<file path="src/rtl/cpu_dmem_pkg.sv">
// Shared encodings for the data-memory sequencer: access sizes, FSM states and
// the alignment rule applied when a request is accepted.
package cpu_dmem_pkg;

   localparam logic [1:0] MEM_SIZE_B = 2'b00;
   localparam logic [1:0] MEM_SIZE_S = 2'b01;
   localparam logic [1:0] MEM_SIZE_L = 2'b10;

   localparam logic [1:0] DSEQ_IDLE = 2'd0;
   localparam logic [1:0] DSEQ_BUS  = 2'd1;
   localparam logic [1:0] DSEQ_RESP = 2'd2;

   // Longs only need bus-word alignment, so a 16-bit bus accepts them on any even address.
   function automatic logic req_misaligned(input logic [1:0] size, input logic [1:0] addr,
                                           input logic bus32);
      case (size)
         MEM_SIZE_B: return 1'b0;
         MEM_SIZE_S: return addr[0];
         MEM_SIZE_L: return bus32 ? (|addr) : addr[0];
         default:    return 1'b1;
      endcase
   endfunction

endpackage

</file>
<file path="src/rtl/cpu_dmem_lanes.sv">
// Big-endian lane steering: write data/sel for the beat being issued and
// read-data extraction/assembly for the beat being acknowledged.
module cpu_dmem_lanes
   import cpu_dmem_pkg::*;
#(
   parameter int BUS_WIDTH = 16
) (
   input  logic [1:0]             wr_size_i,
   input  logic [1:0]             wr_addr_i,
   input  logic                   wr_beat_i,
   input  logic [31:0]            wdata_i,
   output logic [BUS_WIDTH-1:0]   dat_o,
   output logic [BUS_WIDTH/8-1:0] sel_o,
   input  logic [1:0]             rd_size_i,
   input  logic [1:0]             rd_addr_i,
   input  logic [BUS_WIDTH-1:0]   rd_bus_i,
   input  logic [31:0]            rd_acc_i,
   output logic [31:0]            rd_acc_o
);

   localparam int NB = BUS_WIDTH / 8;
   localparam logic [1:0] OFF_MASK = 2'(NB - 1);

   function automatic logic [2:0] beat_bytes(input logic [1:0] size);
      case (size)
         MEM_SIZE_B: return 3'd1;
         MEM_SIZE_S: return 3'd2;
         default:    return 3'(NB);
      endcase
   endfunction

   // Number of byte lanes below the item: the lowest address sits on the top lane.
   function automatic logic [2:0] lanes_below(input logic [1:0] size, input logic [1:0] addr);
      return 3'(NB) - {1'b0, addr & OFF_MASK} - beat_bytes(size);
   endfunction

   function automatic logic [31:0] beat_mask(input logic [1:0] size);
      case (beat_bytes(size))
         3'd1:    return 32'h0000_00FF;
         3'd2:    return 32'h0000_FFFF;
         default: return 32'hFFFF_FFFF;
      endcase
   endfunction

   logic [31:0] item;
   logic [2:0]  wsh;
   logic [2:0]  rsh;
   logic [3:0]  sel_base;
   logic [31:0] lane_val;

   always_comb begin
      item = wdata_i;
      if (NB == 2 && wr_size_i == MEM_SIZE_L && !wr_beat_i) item = wdata_i >> 16;
      wsh = lanes_below(wr_size_i, wr_addr_i);
      case (beat_bytes(wr_size_i))
         3'd1:    sel_base = 4'b0001;
         3'd2:    sel_base = 4'b0011;
         default: sel_base = 4'b1111;
      endcase
      dat_o = BUS_WIDTH'(item & beat_mask(wr_size_i)) << {wsh, 3'b000};
      sel_o = NB'(sel_base << wsh);
   end

   // Split longs shift earlier beats up so the first beat ends in the MSBs.
   always_comb begin
      rsh      = lanes_below(rd_size_i, rd_addr_i);
      lane_val = 32'(rd_bus_i >> {rsh, 3'b000}) & beat_mask(rd_size_i);
      rd_acc_o = (NB == 2 && rd_size_i == MEM_SIZE_L) ? ((rd_acc_i << 16) | lane_val) : lane_val;
   end

endmodule

</file>
<file path="src/rtl/cpu_dmem_sequencer.sv">
// Data-memory sequencer: splits one load/store into Wishbone beats, tracks
// ack/err with a per-beat timeout and returns one tagged response.
module cpu_dmem_sequencer
   import cpu_dmem_pkg::*;
#(
   parameter int BUS_WIDTH      = 16,
   parameter int TIMEOUT_CYCLES = 64
) (
   input  logic                   clk_i,
   input  logic                   rst_i,
   input  logic                   req_valid_i,
   output logic                   req_ready_o,
   input  logic                   req_we_i,
   input  logic [1:0]             req_size_i,
   input  logic [31:0]            req_addr_i,
   input  logic [31:0]            req_wdata_i,
   input  logic [3:0]             req_tag_i,
   input  logic                   flush_i,
   output logic                   stall_o,
   output logic                   resp_valid_o,
   output logic                   resp_err_o,
   output logic [31:0]            resp_rdata_o,
   output logic [3:0]             resp_tag_o,
   output logic                   resp_we_o,
   output logic [31:0]            dmem_address_o,
   output logic [BUS_WIDTH-1:0]   dmem_data_o,
   input  logic [BUS_WIDTH-1:0]   dmem_data_i,
   output logic [BUS_WIDTH/8-1:0] dmem_sel_o,
   output logic                   dmem_we_o,
   output logic                   dmem_stb_o,
   output logic                   dmem_cyc_o,
   input  logic                   dmem_ack_i,
   input  logic                   dmem_err_i
);

   localparam int NB = BUS_WIDTH / 8;
   localparam int TW = (TIMEOUT_CYCLES > 1) ? $clog2(TIMEOUT_CYCLES) : 1;

   logic [1:0]           state_q, state_d;
   logic                 we_q, we_d;
   logic [1:0]           size_q, size_d;
   logic [31:0]          addr_q, addr_d;
   logic [31:0]          wdata_q, wdata_d;
   logic [3:0]           tag_q, tag_d;
   logic                 beat_q, beat_d;
   logic [TW-1:0]        tmo_q, tmo_d;
   logic                 flush_q, flush_d;
   logic                 err_q, err_d;
   logic [31:0]          rdata_q, rdata_d;
   logic                 cyc_q, cyc_d;
   logic                 stb_q, stb_d;
   logic                 bus_we_q, bus_we_d;
   logic [BUS_WIDTH-1:0] dat_q, dat_d;
   logic [NB-1:0]        sel_q, sel_d;

   logic                 long_split;
   logic                 tmo_hit;
   logic [BUS_WIDTH-1:0] wr_dat;
   logic [NB-1:0]        wr_sel;
   logic [31:0]          rd_acc;

   assign long_split = (NB == 2) && (size_q == MEM_SIZE_L);
   assign tmo_hit    = (TIMEOUT_CYCLES != 0) && (tmo_q == TW'(TIMEOUT_CYCLES - 1));

   // Write side sees the next-beat request so data/sel can be registered with cyc/stb.
   cpu_dmem_lanes #(.BUS_WIDTH(BUS_WIDTH)) u_lanes (
      .wr_size_i (size_d),
      .wr_addr_i (addr_d[1:0]),
      .wr_beat_i (beat_d),
      .wdata_i   (wdata_d),
      .dat_o     (wr_dat),
      .sel_o     (wr_sel),
      .rd_size_i (size_q),
      .rd_addr_i (addr_q[1:0]),
      .rd_bus_i  (dmem_data_i),
      .rd_acc_i  (rdata_q),
      .rd_acc_o  (rd_acc)
   );

   always_comb begin
      state_d = state_q;
      we_d    = we_q;
      size_d  = size_q;
      addr_d  = addr_q;
      wdata_d = wdata_q;
      tag_d   = tag_q;
      beat_d  = beat_q;
      tmo_d   = tmo_q;
      flush_d = flush_q;
      err_d   = err_q;
      rdata_d = rdata_q;
      cyc_d   = cyc_q;
      stb_d   = stb_q;
      case (state_q)
         DSEQ_IDLE: if (req_valid_i) begin
            we_d    = req_we_i;
            size_d  = req_size_i;
            addr_d  = req_addr_i;
            wdata_d = req_wdata_i;
            tag_d   = req_tag_i;
            beat_d  = 1'b0;
            tmo_d   = '0;
            flush_d = 1'b0;
            rdata_d = '0;
            err_d   = req_misaligned(req_size_i, req_addr_i[1:0], NB == 4);
            if (err_d) begin
               state_d = DSEQ_RESP;
            end else begin
               state_d = DSEQ_BUS;
               cyc_d   = 1'b1;
               stb_d   = 1'b1;
            end
         end
         DSEQ_BUS: begin
            if (flush_i) flush_d = 1'b1;
            if (dmem_err_i || (!dmem_ack_i && tmo_hit)) begin
               err_d   = 1'b1;
               cyc_d   = 1'b0;
               stb_d   = 1'b0;
               state_d = DSEQ_RESP;
            end else if (dmem_ack_i) begin
               rdata_d = we_q ? 32'h0 : rd_acc;
               tmo_d   = '0;
               if (long_split && !beat_q) begin
                  beat_d = 1'b1;
                  addr_d = addr_q + 32'(NB);
               end else begin
                  cyc_d   = 1'b0;
                  stb_d   = 1'b0;
                  state_d = DSEQ_RESP;
               end
            end else begin
               tmo_d = tmo_q + TW'(1);
            end
         end
         default: state_d = DSEQ_IDLE;
      endcase
   end

   always_comb begin
      bus_we_d = cyc_d & we_d;
      dat_d    = (cyc_d && we_d) ? wr_dat : '0;
      sel_d    = cyc_d ? wr_sel : '0;
   end

   always_ff @(posedge clk_i) begin
      if (rst_i) begin
         state_q  <= DSEQ_IDLE;
         we_q     <= 1'b0;
         size_q   <= '0;
         addr_q   <= '0;
         wdata_q  <= '0;
         tag_q    <= '0;
         beat_q   <= 1'b0;
         tmo_q    <= '0;
         flush_q  <= 1'b0;
         err_q    <= 1'b0;
         rdata_q  <= '0;
         cyc_q    <= 1'b0;
         stb_q    <= 1'b0;
         bus_we_q <= 1'b0;
         dat_q    <= '0;
         sel_q    <= '0;
      end else begin
         state_q  <= state_d;
         we_q     <= we_d;
         size_q   <= size_d;
         addr_q   <= addr_d;
         wdata_q  <= wdata_d;
         tag_q    <= tag_d;
         beat_q   <= beat_d;
         tmo_q    <= tmo_d;
         flush_q  <= flush_d;
         err_q    <= err_d;
         rdata_q  <= rdata_d;
         cyc_q    <= cyc_d;
         stb_q    <= stb_d;
         bus_we_q <= bus_we_d;
         dat_q    <= dat_d;
         sel_q    <= sel_d;
      end
   end

   assign req_ready_o    = (state_q == DSEQ_IDLE);
   assign stall_o        = (state_q != DSEQ_IDLE);
   assign resp_valid_o   = (state_q == DSEQ_RESP) && !flush_q;
   assign resp_err_o     = resp_valid_o & err_q;
   assign resp_rdata_o   = resp_valid_o ? rdata_q : 32'h0;
   assign resp_tag_o     = resp_valid_o ? tag_q : 4'h0;
   assign resp_we_o      = resp_valid_o & we_q;
   assign dmem_address_o = addr_q;
   assign dmem_data_o    = dat_q;
   assign dmem_sel_o     = sel_q;
   assign dmem_we_o      = bus_we_q;
   assign dmem_stb_o     = stb_q;
   assign dmem_cyc_o     = cyc_q;

endmodule

</file>
<file path="config.mk">
export PLATFORM = asap7
export DESIGN_NAME = cpu_dmem_sequencer
export DESIGN_NICKNAME = d
export VERILOG_FILES = /design/src/rtl/cpu_dmem_pkg.sv /design/src/rtl/cpu_dmem_lanes.sv /design/src/rtl/cpu_dmem_sequencer.sv
export SDC_FILE = /design/constraint.sdc
export NUM_CORES = 1
export LEC_CHECK = 0
export ABC_AREA = 1
export BUFFER_PORTS_ARGS = -buffer_cell BUFx4_ASAP7_75t_R
export CORE_ASPECT_RATIO = 1.2
export CORE_MARGIN = 1
export CORE_UTILIZATION = 35
export CORNER = WC
export DETAILED_ROUTE_END_ITERATION = 8
export SLEW_MARGIN = 20
export SYNTH_ARGS = -nofsm -noshare
export SYNTH_HDL_FRONTEND = slang
export SYNTH_SLANG_ARGS = --single-unit
</file>
<file path="constraint.sdc">
# times in ps, capacitances in fF
create_clock -name clk_i -period 860 [get_ports clk_i]
set_input_delay 258 -clock clk_i [delete_from_list [all_inputs] [get_ports clk_i]]
set_output_delay 258 -clock clk_i [all_outputs]
set_load 1 [all_outputs]
</file>
Word-level counts from Yosys, hierarchy flattened:

Cells that the tools add are included.

* register bits: 135
* bits in latches: 0
* bits in writable memories: 0
* bits in read-only memories: 0
* output and inout bits: 94
* word-level logic and storage cells: 142
* memories kept: 0

* add/subtract/negate cells: 6
* $mul: 0
* div/mod/pow operators: 0
* magnitude comparators: 0
* equal/unequal tests: 20
* shift operators: 3
* muxes and demuxes: 61
* bitwise operators: 8
* reductions and logical operators: 27

Operator list (count)
* $mux W32: 12
* $pmux W32 S2: 3
* $add A32 B2 Y32 const B: 1
* $and A32 B32 Y32: 1
* $or A32 B32 Y32: 1
* $pmux W16 S2: 1
* $shr A16 B6 Y32: 1
* $mux W1: 22
* $mux W2: 9
* $mux W6: 3
* $and A16 B16 Y16: 1
* $mux W16: 1
* $shl A16 B6 Y16: 1
* $ne A2 B2 Y1 const B: 7
* $pmux W1 S2: 6
* $pmux W6 S2: 1
* $reduce_and A3 Y1: 4
* $eq A2 B2 Y1 const B: 5
* $reduce_and A5 Y1: 2
* $logic_not A2 Y1: 4
* $pmux W4 S2: 1
* $add A6 B1 Y6 const B: 1
* $eq A2 B1 Y1 const B: 3
* $eq A6 B6 Y1 const B: 1
* 18 further kinds: 33

Depth between registers and ports, before layout:

Gate-level depths: netlist of run 1.

* depth in word-level cells: 11
* mapped depth: 11
* depth with buffers taken out: 9

By module:

A second synthesis of run 1 with hierarchy kept.

* cells, all modules: 1036
* area, all modules: 119.950 um^2

Modules (own cells, without submodules)
* cpu_dmem_sequencer: times used 1, cells each 874, area each 105.384 um^2, sequential area each 39.366 um^2
* cpu_dmem_lanes: times used 1, cells each 162, area each 14.565 um^2, sequential area each 0.000 um^2

Worst setup path after synthesis of run 1:

OpenSTA, ideal clock, no wires.

* path type: in2reg
* from: in req_valid_i
* to: reg dat_q[0] (netlist: dmem_data_o[0])
* library setup time: 28.7 ps
* arrival: 595.5 ps
* setup slack: 235.8 ps
* cell stages on the path: 8
* path buffers: 1
* cell sequence: INVx1 OAI21x1 OAI21x1 NAND2x2 XOR2x2 OR2x2 BUFx12f NOR2x2

* longest elaborated chain between the ends: 8
* elaborated cells between the ends (all ways): 28

RTL lines
* from (decl): line cpu_dmem_sequencer.sv:11 `input logic req_valid_i,`
* branches (longest 8 deep; another with $sub A2 B1 Y3)
* to (signal assigned): line cpu_dmem_sequencer.sv:179 `dat_q <= dat_d;`
* to (decl): line cpu_dmem_sequencer.sv:53 `logic [BUS_WIDTH-1:0] dat_q, dat_d;`

Parallel ways; which one is timed is not known. The select of a mux whose other input is x is not followed.
A chain may end at the register's enable or synchronous reset.

Final worst setup path of run 1:

* from: reg state_q[1]
* to: out resp_rdata_o[30]

* longest elaborated chain between the ends: 3

RTL lines
* from (decl): line cpu_dmem_sequencer.sv:39 `logic [1:0] state_q, state_d;`
* from (signal assigned): line cpu_dmem_sequencer.sv:165 `state_q <= state_d;`
* $eq A2 B2 Y1: line cpu_dmem_sequencer.sv:186 `assign resp_valid_o = (state_q == DSEQ_RESP) && !flush_q;`
* $logic_and A1 B1 Y1: line cpu_dmem_sequencer.sv:186
* $mux W32: line cpu_dmem_sequencer.sv:188 `assign resp_rdata_o = resp_valid_o ? rdata_q : 32'h0;`
* to (decl): line cpu_dmem_sequencer.sv:22 `output logic [31:0] resp_rdata_o,`

Every way passes these cells.

==> metrics.csv, run 1 <==
metric;value;unit
GR Util All Layers;7.961;%
mapped cell area;111.2;um2
Synth Instances;935;
library cells used by synthesis;30;
max-cap viol count;0;
CORE AREA;314.9;um2
Post-CTS Hold Buffers;0;
Primary FF master, synth;DFFHQNx1;
Residual DRC;0;
Worst Tran Pin Value;228.8;ps
ANT cells;0;
grt ovf;0;
final WL;2560;um
CTS sink count;135;
#FFs+latches synth;135;
buffers added on ports;186;
largest net degree at the start of global routing;56;
Clock Path Buffers;2;
Final setup viols;0;
Synth Net Count;1028;
Critical Path Start Type;flop;
HPWL after DPL;1932;um
die width;18.27;um
initial core utilization;35.31;%
via count;8048;
worst skew pair latency;126;ps
Layout Nets;1192;
R2R Path End;dmem_data_o[6];
Final Instance Area;137.1;um2
Max stage delay on crit path;119;ps
PwrDens;3227;nW/um2
post-CTS setup buffers;0;
Layout area overhead;23.31;%
antenna viol nets, final;0;
data arrival time of the critical path;558;ps
clk slew on worst S/H paths;24;ps
post-CTS resize count;0;
CP max FO;39;
register area share after synthesis;35.41;%
Req. time, crit path;602;ps
I/O pins;187;
Min-Delay Startpoint;tmo_q[4];
GP Congestion;0.5382;
Critical Path Source;state_q[1];
initial drt markers;87;
minimum clock period;815.8;ps
cell row count;72;
Die Area;393.2;um2
Hold Path Class;reg2reg;
unrepaired setup endpoints after global routing;no;
fin. max-slew vios;0;
Max Freq;1226;MHz
CTS tree;done;
Reg2Reg Depth;7;
clk_skew;8.241;ps
r2r setup slk;266;ps
async set-reset flop share out of synthesis;0;%
Worst slew margin;28.49;%
worst-path cell chain;INVx1, AND3x1, BUFx2, AND2x2, BUFx4;
commonest non-fill, non-tap cell in the layout;BUFx4;
Vias/cell;6.408;
setup TNS;0;ps
Root Driver;BUFx4;
H-tree levels;4;
critical path type;reg2out;
R2R Path Start;state_q[0];
most frequent cells in the layout;BUFx4 (187), NOR2x1 (138), DFFHQNx1 (135);
Hold Fails Final Rpt;0;
hold depth;1;
CP max stage cell;DFFHQNx1;
Routed WL per cell;2.038;um
CTS Buf Count;17;
global-route wire length before repair;3990;um
placed cell areas;131.0;um2
layout cell share with drive strength beyond 1;35.43;%
status;finished clean;
Tcrit/Tclk final;94.87;%
drt first pass iters;3;
Max VDD drop;1.308;mV
vias in the first global route;7787;
Die Y-Extent;21.52;um
yosys warns;1;
P_leak;1828;nW
hold endpoint;tmo_q[4];
Syn Area/Cell;0.1189;um2
CP endpoint kind;output pin;
-- critical path: cells and delay by family (launching register included) --
family,cells,cell delay (ps)
DFF,1,119
and+or+nand+nor,2,109
buffers and inverters,3,188
-- worst max-delay path by stage --
stage                       end  slack, ps
4_1_cts        resp_rdata_o[30]         42
3_3_place_gp     dmem_data_o[3]        143
5_1_grt        resp_rdata_o[30]         12
6_report       resp_rdata_o[30]         44
2_1_floorplan    dmem_data_o[0]        236
3_5_place_dp     dmem_data_o[7]        137
-- cells by family (layout without fill, tap and decap cells) --
| family | Yosys count | count (layout) | share of synthesized area (%) |
|---|---|---|---|
| xor+xnor | 4 | 4 | 0.5770 |
| flops | 135 | 135 | 35.41 |
| fa+ha+maj | 1 | 1 | 0.1180 |
| simple gates | 352 | 352 | 30.12 |
| compound gates | 264 | 264 | 24.94 |
| buf+inv | 179 | 356 | 8.838 |
-- routing by layer --
metal / track usage [%] / vias up / wire (um)
M1: - / 3314 / -
M2: 17.49 / 4224 / 1022
M3: 15.63 / 394 / 1219
M4: 2.952 / 116 / 204
M5: 2.834 / 0 / 113
M6: 0 / 0 / 0
M7: 0 / - / 0
-- synth_stat cells, drive strengths merged (2+ instances only) --
| cell type | count | area [um2] |
|---|---|---|
| BUF | 55 | 4.403 |
| NAND2 | 77 | 6.969 |
| AO22 | 8 | 1.050 |
| AO32 | 5 | 0.5832 |
| XOR2 | 4 | 0.6415 |
| AOI211 | 3 | 0.5249 |
| INV | 124 | 5.424 |
| OR2 | 6 | 0.5249 |
| AO21 | 86 | 7.523 |
| AND3 | 26 | 2.274 |
| OAI21 | 31 | 3.616 |
| DFFHQN | 135 | 39.37 |
| NAND3 | 22 | 3.660 |
| NOR3 | 2 | 0.3208 |
| AND2 | 65 | 5.745 |
| OA211 | 3 | 0.3499 |
| AOI21 | 60 | 6.998 |
| OA21 | 66 | 6.736 |
| NOR2 | 147 | 13.38 |
| OR3 | 7 | 0.6124 |
-- power breakdown --
group	leakage [nW]	switching (mW)	total [mW]	internal (mW)
registers	366	0.00748	0.171	0.163
logic	1350	0.0598	0.111	0.0497
clock network	114	0.0651	0.161	0.0956
total	1830	0.132	0.442	0.308
-- final cells by class --
cell class	instances	area, um2
inverters	124	5.468
clock buffers	23	4.753
multi-input cells	621	61.99
clock inverters	9	1.137
repair buffers	200	20.19
flip-flops and latches	135	39.37
fillers	1662	177.8
well taps	144	4.199
-- state kept, by name (all words and copies together), names as in the netlist --
register	count
dmem_address_o	32
rdata_q	32
wdata_q	32
dmem_data_o	16
tmo_q	6
tag_q	4
dmem_sel_o	2
size_q	2
state_q	2
beat_q	1
dmem_cyc_o	1
dmem_stb_o	1
dmem_we_o	1
err_q	1
flush_q	1
we_q	1
-- through the flow --
step / power [mW] / hold slack [ps] / worst slack (ps) / utilization, % / cells
2_1_floorplan: 0.2593 / 87.96 / 235.8 / - / 935
6_report: 0.4425 / 96.04 / 44.16 / 43.54 / 1256
3_5_place_dp: 0.2870 / 95.66 / 136.6 / 41.59 / 1222
3_3_place_gp: 0.2867 / 94.02 / 142.5 / 41.59 / 1222
4_1_cts: 0.4458 / 95.99 / 41.77 / 43.46 / 1254
5_1_grt: 0.4568 / 100.5 / 12.22 / 43.54 / 1256
Note: power is estimated with default switching activity, not from simulation.
==> run 2: changes to the inputs <==
--- a/config.mk
+++ b/config.mk
@@ -7,12 +7,17 @@
 export LEC_CHECK = 0
 export ABC_AREA = 1
 export BUFFER_PORTS_ARGS = -buffer_cell BUFx4_ASAP7_75t_R
+export CELL_PAD_IN_SITES_DETAIL_PLACEMENT = 1
+export CELL_PAD_IN_SITES_GLOBAL_PLACEMENT = 1
 export CORE_ASPECT_RATIO = 1.2
 export CORE_MARGIN = 1
 export CORE_UTILIZATION = 35
 export CORNER = WC
 export DETAILED_ROUTE_END_ITERATION = 8
+export PLACE_DENSITY_LB_ADDON = 0.1
 export SLEW_MARGIN = 20
 export SYNTH_ARGS = -nofsm -noshare
 export SYNTH_HDL_FRONTEND = slang
+export SYNTH_HIERARCHICAL = 1
+export SYNTH_MINIMUM_KEEP_SIZE = 0
 export SYNTH_SLANG_ARGS = --single-unit
==> metrics.csv, run 2 <==
metric;value;unit;change
status;finished clean;;unchanged
max-cap viol count;0;;unchanged
Worst slew margin;35.24;%;was 28.49%
antenna viol nets, final;0;;unchanged
async set-reset flop share out of synthesis;0;%;unchanged
Layout area overhead;20.92;%;was 23.31%
synth cell count leaders;INVx1 (188), DFFHQNx1 (135), AND2x2 (112);;was NOR2x1 (138), DFFHQNx1 (135), INVx1 (124)
ranking of synthesized cells by area;DFFHQNx1 (33%), AND2x2 (8.2%), NOR2x1 (7.7%);;was DFFHQNx1 (35%), NOR2x1 (11%), AO21x1 (6.8%)
H-tree levels;4;;unchanged
r2r setup slk;310;ps;was 266 ps
PwrDens;2922;nW/um2;was 3227 nW/um2
CP endpoint kind;output pin;;unchanged
Layout Utilization;43.09;%;was 43.54%
unrepaired setup endpoints after global routing;no;;unchanged
largest family of logic cells by synthesized area;simple AND/OR/NAND/NOR gates;;unchanged
register area share after synthesis;32.82;%;was 35.41%
Simple-Gate Fraction of Synth Area;29.67;%;was 30.12%
I/O pins;187;;unchanged
Post-CTS Hold Buffers;0;;unchanged
global-route wire length before repair;4618;um;was 3990 um
Die Y-Extent;22.28;um;was 21.52 um
clk_skew;8.641;ps;was 8.241 ps
#FFs+latches synth;135;;unchanged
initial core utilization;35.63;%;was 35.31%
critical path type;reg2out;;unchanged
CTS sink count;135;;unchanged
vias in the first global route;8624;;was 7787
top-count cell post-synth;INVx1;;was NOR2x1
Primary FF master, synth;DFFHQNx1;;unchanged
post-synth top area share;32.82;%;was 35.41%
yosys warns;33;;was 1
Hold Fails Final Rpt;0;;unchanged
Max VDD drop;1.004;mV;was 1.308 mV
library cells used by synthesis;33;;was 30
via count;8646;;was 8048
Reg2Reg Depth;7;;unchanged
Compound-Gate Fraction of Synth Area;24.81;%;was 24.94%
routed wl M4;165;um;was 204 um
worst skew pair latency;125;ps;was 126 ps
R2R Path Start;state_q[1];;was state_q[0]
R2R Path End;dmem_address_o[21];;was dmem_data_o[6]
Residual DRC;0;;unchanged
minimum clock period;773.4;ps;was 815.8 ps
Worst Tran Pin Value;207.2;ps;was 228.8 ps
Req. time, crit path;602;ps;about the same
drt first pass iters;3;;unchanged
GP Congestion;0.5498;;was 0.5382
HPWL after DPL;2318;um;was 1932 um
CORE AREA;336.6;um2;was 314.9 um2
Root Driver;BUFx4;;unchanged
Layout Nets;1291;;was 1192
post-CTS setup buffers;0;;unchanged
Critical Path Source;state_q[1];;unchanged
Clock Path Buffers;2;;unchanged
setup TNS;0;ps;unchanged
Syn Area/Cell;0.1158;um2;was 0.1189 um2
Synth Net Count;1129;;was 1028
Filler cells;2249;;was 1662
grt ovf;0;;unchanged
Hold Path Class;reg2reg;;unchanged
Synth Instances;1036;;was 935
Final setup viols;0;;unchanged
fin. max-slew vios;0;;unchanged
Die Area;421.1;um2;was 393.2 um2
post-CTS resize count;0;;unchanged
M3 WL post-DR;1442;um;was 1219 um
GR Util All Layers;8.680;%;was 7.961%
buffers added on ports;186;;unchanged
CP max FO;28;;was 39
WL M2;1236;um;was 1022 um
layout cell share with drive strength beyond 1;35.18;%;was 35.43%
die width;18.90;um;was 18.27 um
CTS tree;done;;unchanged
Max Freq;1293;MHz;was 1226 MHz
adder-cell area share of the yosys netlist;0.1094;%;was 0.1180%
initial drt markers;127;;was 87
placed cell count;1327;;was 1222
largest net degree at the start of global routing;46;;was 56
clk slew on worst S/H paths;24;ps;about the same
post-synthesis xor/xnor area fraction;1.203;%;was 0.5770%
P_leak;1951;nW;was 1828 nW
most frequent cells in the layout;INVx1 (187), BUFx4 (187), DFFHQNx1 (135);;was BUFx4 (187), NOR2x1 (138), DFFHQNx1 (135)
cell taking the most area after synthesis;DFFHQNx1;;unchanged
final WL;2964;um;was 2560 um
mapped cell area;120.0;um2;was 111.2 um2
final std cells w/o fill;1359;;was 1256
Critical Path Start Type;flop;;unchanged
cell row count;74;;was 72
data arrival time of the critical path;515;ps;was 558 ps
Tcrit/Tclk final;89.94;%;was 94.87%
Worst Setup EP;resp_err_o;;was resp_rdata_o[30]
Routed WL per cell;2.181;um;was 2.038 um
CTS Buf Count;17;;unchanged
Vias/cell;6.362;;was 6.408
ANT cells;0;;unchanged
## run 2: changes by cell type after synthesis, sizes merged, moves of 8 or more
cell   before  now
INV       124  197
AND2       65  112
AO21       86   53
AOI22       0   31
NOR2      147  118
OAI21      31   55
OA21       66   43
NAND2      77   57
OR3         7   26
AOI21      60   72
NOR3        2   13
AO22        8    0
NAND3      22   14
## run 2: final cells by class
class                           instances  area [um2]  share of cell area [%]
Multi-Input combinational cell        646       66.92                   46.14
Sequential cell                       135       39.37                   27.14
Timing Repair Buffer                  201       20.31                   14.00
Inverter                              197       8.806                   6.072
Clock buffer                           24       4.636                   3.197
Tap cell                              148       4.316                   2.975
Clock inverter                          8      0.6853                  0.4725
## run 2: worst min path at each step
stage                start          end  slack, ps  cells after the start
3_5_place_dp   rdata_q[27]  rdata_q[27]        101                      3
2_1_floorplan  rdata_q[16]  rdata_q[16]         96                      3
4_1_cts        rdata_q[27]  rdata_q[27]        101                      3
6_report       rdata_q[27]  rdata_q[27]        100                      3
3_3_place_gp   rdata_q[28]  rdata_q[28]         99                      3
5_1_grt        rdata_q[27]  rdata_q[27]        105                      3
## run 2: worst max-delay path, stage by stage (launching register included)
cell	delay, ps
DFFHQNx1	105
INVx1	24
AND3x1	89
BUFx3	85
AND2x2	47
BUFx4	35
## run 2: kinds of logic after synthesis
| family | count (synthesis) |
|---|---|
| DFF | 135 |
| xor gates and xnor gates | 9 |
| and+or+nand+nor | 372 |
| buffers and inverters | 255 |
| AOI/OAI and AO/OA | 264 |
| adders and majority gates | 1 |
## run 2: layer usage
layer / track usage (%) / vias up / part of all wire (%)
M1: - / 3584 / -
M4: 2.631 / 102 / 5.6
M3: 17.69 / 322 / 49
M7: 0 / - / 0
M5: 3.126 / 0 / 4.0
M6: 0 / 0 / 0
M2: 18.79 / 4638 / 42
## run 2: power by group
group	switching (mW)	internal [mW]	leakage, nW	total, mW
Clock	0.0625	0.0902	105	0.153
Sequential	0.00557	0.161	363	0.167
Combinational	0.0572	0.0455	1480	0.104
Total	0.125	0.297	1950	0.424
## run 2: through the flow
step	hold slack (ps)	setup WS [ps]	power, mW	area (um2)
floorplan	96.31	167.1	0.2523	120.0
global placement	99.43	135.9	0.2767	139.7
detailed placement	101.2	131.3	0.2772	139.7
CTS	101.4	74.66	0.4283	145.0
global route	105.4	49.34	0.4382	145.0
finish	99.72	86.56	0.4238	145.0
==> run 3: changes to the inputs <==
--- a/config.mk
+++ b/config.mk
@@ -11,7 +11,7 @@
 export CELL_PAD_IN_SITES_GLOBAL_PLACEMENT = 1
 export CORE_ASPECT_RATIO = 1.2
 export CORE_MARGIN = 1
-export CORE_UTILIZATION = 35
+export CORE_UTILIZATION = 47
 export CORNER = WC
 export DETAILED_ROUTE_END_ITERATION = 8
 export PLACE_DENSITY_LB_ADDON = 0.1
==> metrics.csv, run 3 (synthesized netlist as in run 2, its figures left out) <==
metric;value;unit;change
Hold Fails Final Rpt;0;;unchanged
post-CTS resize count;0;;unchanged
Critical path buffers and inverters;3;;unchanged
CORE AREA;251.0;um2;was 336.6 um2
status;finished clean;;unchanged
buffers added on ports;186;;unchanged
P_leak;1956;nW;was 1951 nW
unrepaired setup endpoints after global routing;no;;unchanged
clk slew on worst S/H paths;21;ps;was 24 ps
clk_skew;8.550;ps;was 8.641 ps
Routed WL per cell;2.044;um;was 2.181 um
final std cells w/o fill;1338;;was 1359
initial drt markers;135;;was 127
Max VDD drop;1.130;mV;was 1.004 mV
die width;16.58;um;was 18.90 um
Clock power frac;36.8;%;was 36.1%
Post-CTS Hold Buffers;0;;unchanged
placed cell count;1306;;was 1327
CP max FO;28;;unchanged
Fin Hold WS;100.6;ps;was 99.72 ps
worst-path cell chain;INVx1, AND3x1, BUFx3, AND2x2, BUFx4;;unchanged
CP endpoint kind;output pin;;unchanged
Vias/cell;6.564;;was 6.362
setup TNS;0;ps;unchanged
sw power;120.7;uW;was 125.2 uW
Residual DRC;0;;unchanged
layout cell share with drive strength beyond 1;35.12;%;was 35.18%
I/O pins;187;;unchanged
Clock Path Buffers;2;;unchanged
Filler cells;1948;;was 2249
final WL;2735;um;was 2964 um
grt ovf;0;;unchanged
Layout Nets;1290;;was 1291
CTS tree;done;;unchanged
CP max stage cell;DFFHQNx1;;unchanged
GP Congestion;0.5712;;was 0.5498
CTS Buf Count;17;;unchanged
drt first pass iters;3;;unchanged
Top delay family on crit path;buffers and inverters;;unchanged
initial core utilization;47.79;%;was 35.63%
H-tree levels;4;;unchanged
Req. time, crit path;602;ps;about the same
Worst Tran Pin Value;246.3;ps;was 207.2 ps
post-CTS setup buffers;0;;unchanged
most frequent cells in the layout;INVx1 (187), BUFx4 (187), DFFHQNx1 (135);;unchanged
Comb power frac;24.3;%;was 24.6%
Critical Path Start Type;flop;;unchanged
max-cap viol count;0;;unchanged
Worst slew margin;23.05;%;was 35.24%
Max stage delay on crit path;105;ps;about the same
largest net degree at the start of global routing;53;;was 46
global-route wire length before repair;4353;um;was 4618 um
data arrival time of the critical path;518;ps;was 515 ps
minimum clock period;775.7;ps;was 773.4 ps
Power Internal;306.0;uW;was 296.6 uW
Tcrit/Tclk final;90.20;%;was 89.94%
Layout area overhead;20.59;%;was 20.92%
cell row count;64;;was 74
Final setup viols;0;;unchanged
Multi-input gate area;66.92;um2;unchanged
Flop pwr share;38.9;%;was 39.4%
post-route setup slack;84.31;ps;was 86.56 ps
M3 WL post-DR;1418;um;was 1442 um
Layout Utilization;57.63;%;was 43.09%
CTS sink count;135;;unchanged
pre-CTS setup slack;148.5;ps;was 131.3 ps
critical path type;reg2out;;unchanged
register area;39.37;um2;unchanged
switching share of power;28.16;%;was 29.55%
Die Area;323.4;um2;was 421.1 um2
total power;428.7;uW;was 423.8 uW
HPWL after DPL;2117;um;was 2318 um
WL M2;1075;um;was 1236 um
Final Instance Area;144.6;um2;was 145.0 um2
PwrDens;2964;nW/um2;was 2922 nW/um2
placed cell areas;139.1;um2;was 139.7 um2
antenna viol nets, final;0;;unchanged
Max Freq;1289;MHz;was 1293 MHz
fin. max-slew vios;0;;unchanged
ANT cells;0;;unchanged
worst skew pair latency;125;ps;about the same
via count;8783;;was 8646
routed wl M4;132;um;was 165 um
GR Util All Layers;10.42;%;was 8.680%
vias in the first global route;8706;;was 8624
Hold Path Class;reg2reg;;unchanged
Root Driver;BUFx4;;unchanged
Die Y-Extent;19.50;um;was 22.28 um
run 3: changes by cell type in the layout (fill, tap and decap cells not counted):
| cell | delta |
|---|---|
| BUFx6f | +1 |
| BUFx5 | -1 |
| INVx5 | -1 |
| INVx3 | -3 |
| INVx6 | -1 |
| BUFx2 | +3 |
| BUFx10 | +3 |
| BUFx4f | -2 |
run 3: metal layers:
layer  global-route usage, %  vias up  part of all wire (%)
M5                     3.181        0                   4.0
M3                     22.59      324                    52
M7                         0        -                     0
M4                     2.612      116                   4.8
M6                         0        0                     0
M1                         -     3582                     -
M2                     21.95     4761                    39
run 3: layout make-up:
cell class              count  share of cell area, %
repair buffers            200                  14.01
inverters                 197                  6.088
clock inverters             3                 0.1714
flip-flops and latches    135                  27.22
well taps                 128                  2.580
multi-input cells         646                  46.27
clock buffers              29                  3.669
run 3: worst min-delay path, stage by stage, from the launching register on:
cell      delay (ps)
DFFHQNx1          71
INVx1             17
OAI21x1           19
AOI21x1           13
run 3: power by group through the flow:
| stage | sequential (mW) | combinational (mW) | clock (mW) |
|---|---|---|---|
| floorplan | 0.171 | 0.0815 | 0 |
| global placement | 0.172 | 0.104 | 0 |
| global route | 0.167 | 0.110 | 0.164 |
| detailed placement | 0.172 | 0.105 | 0 |
| CTS | 0.167 | 0.105 | 0.159 |
| finish | 0.167 | 0.104 | 0.158 |
run 3: worst paths after layout:
check               from                to  slack [ps]  cells after the start
max           state_q[1]  resp_rdata_o[11]          84                      5
min          rdata_q[26]       rdata_q[26]         101                      3
max reg2reg   state_q[1]    dmem_data_o[4]         313                      8
min reg2reg  rdata_q[26]       rdata_q[26]         101                      3
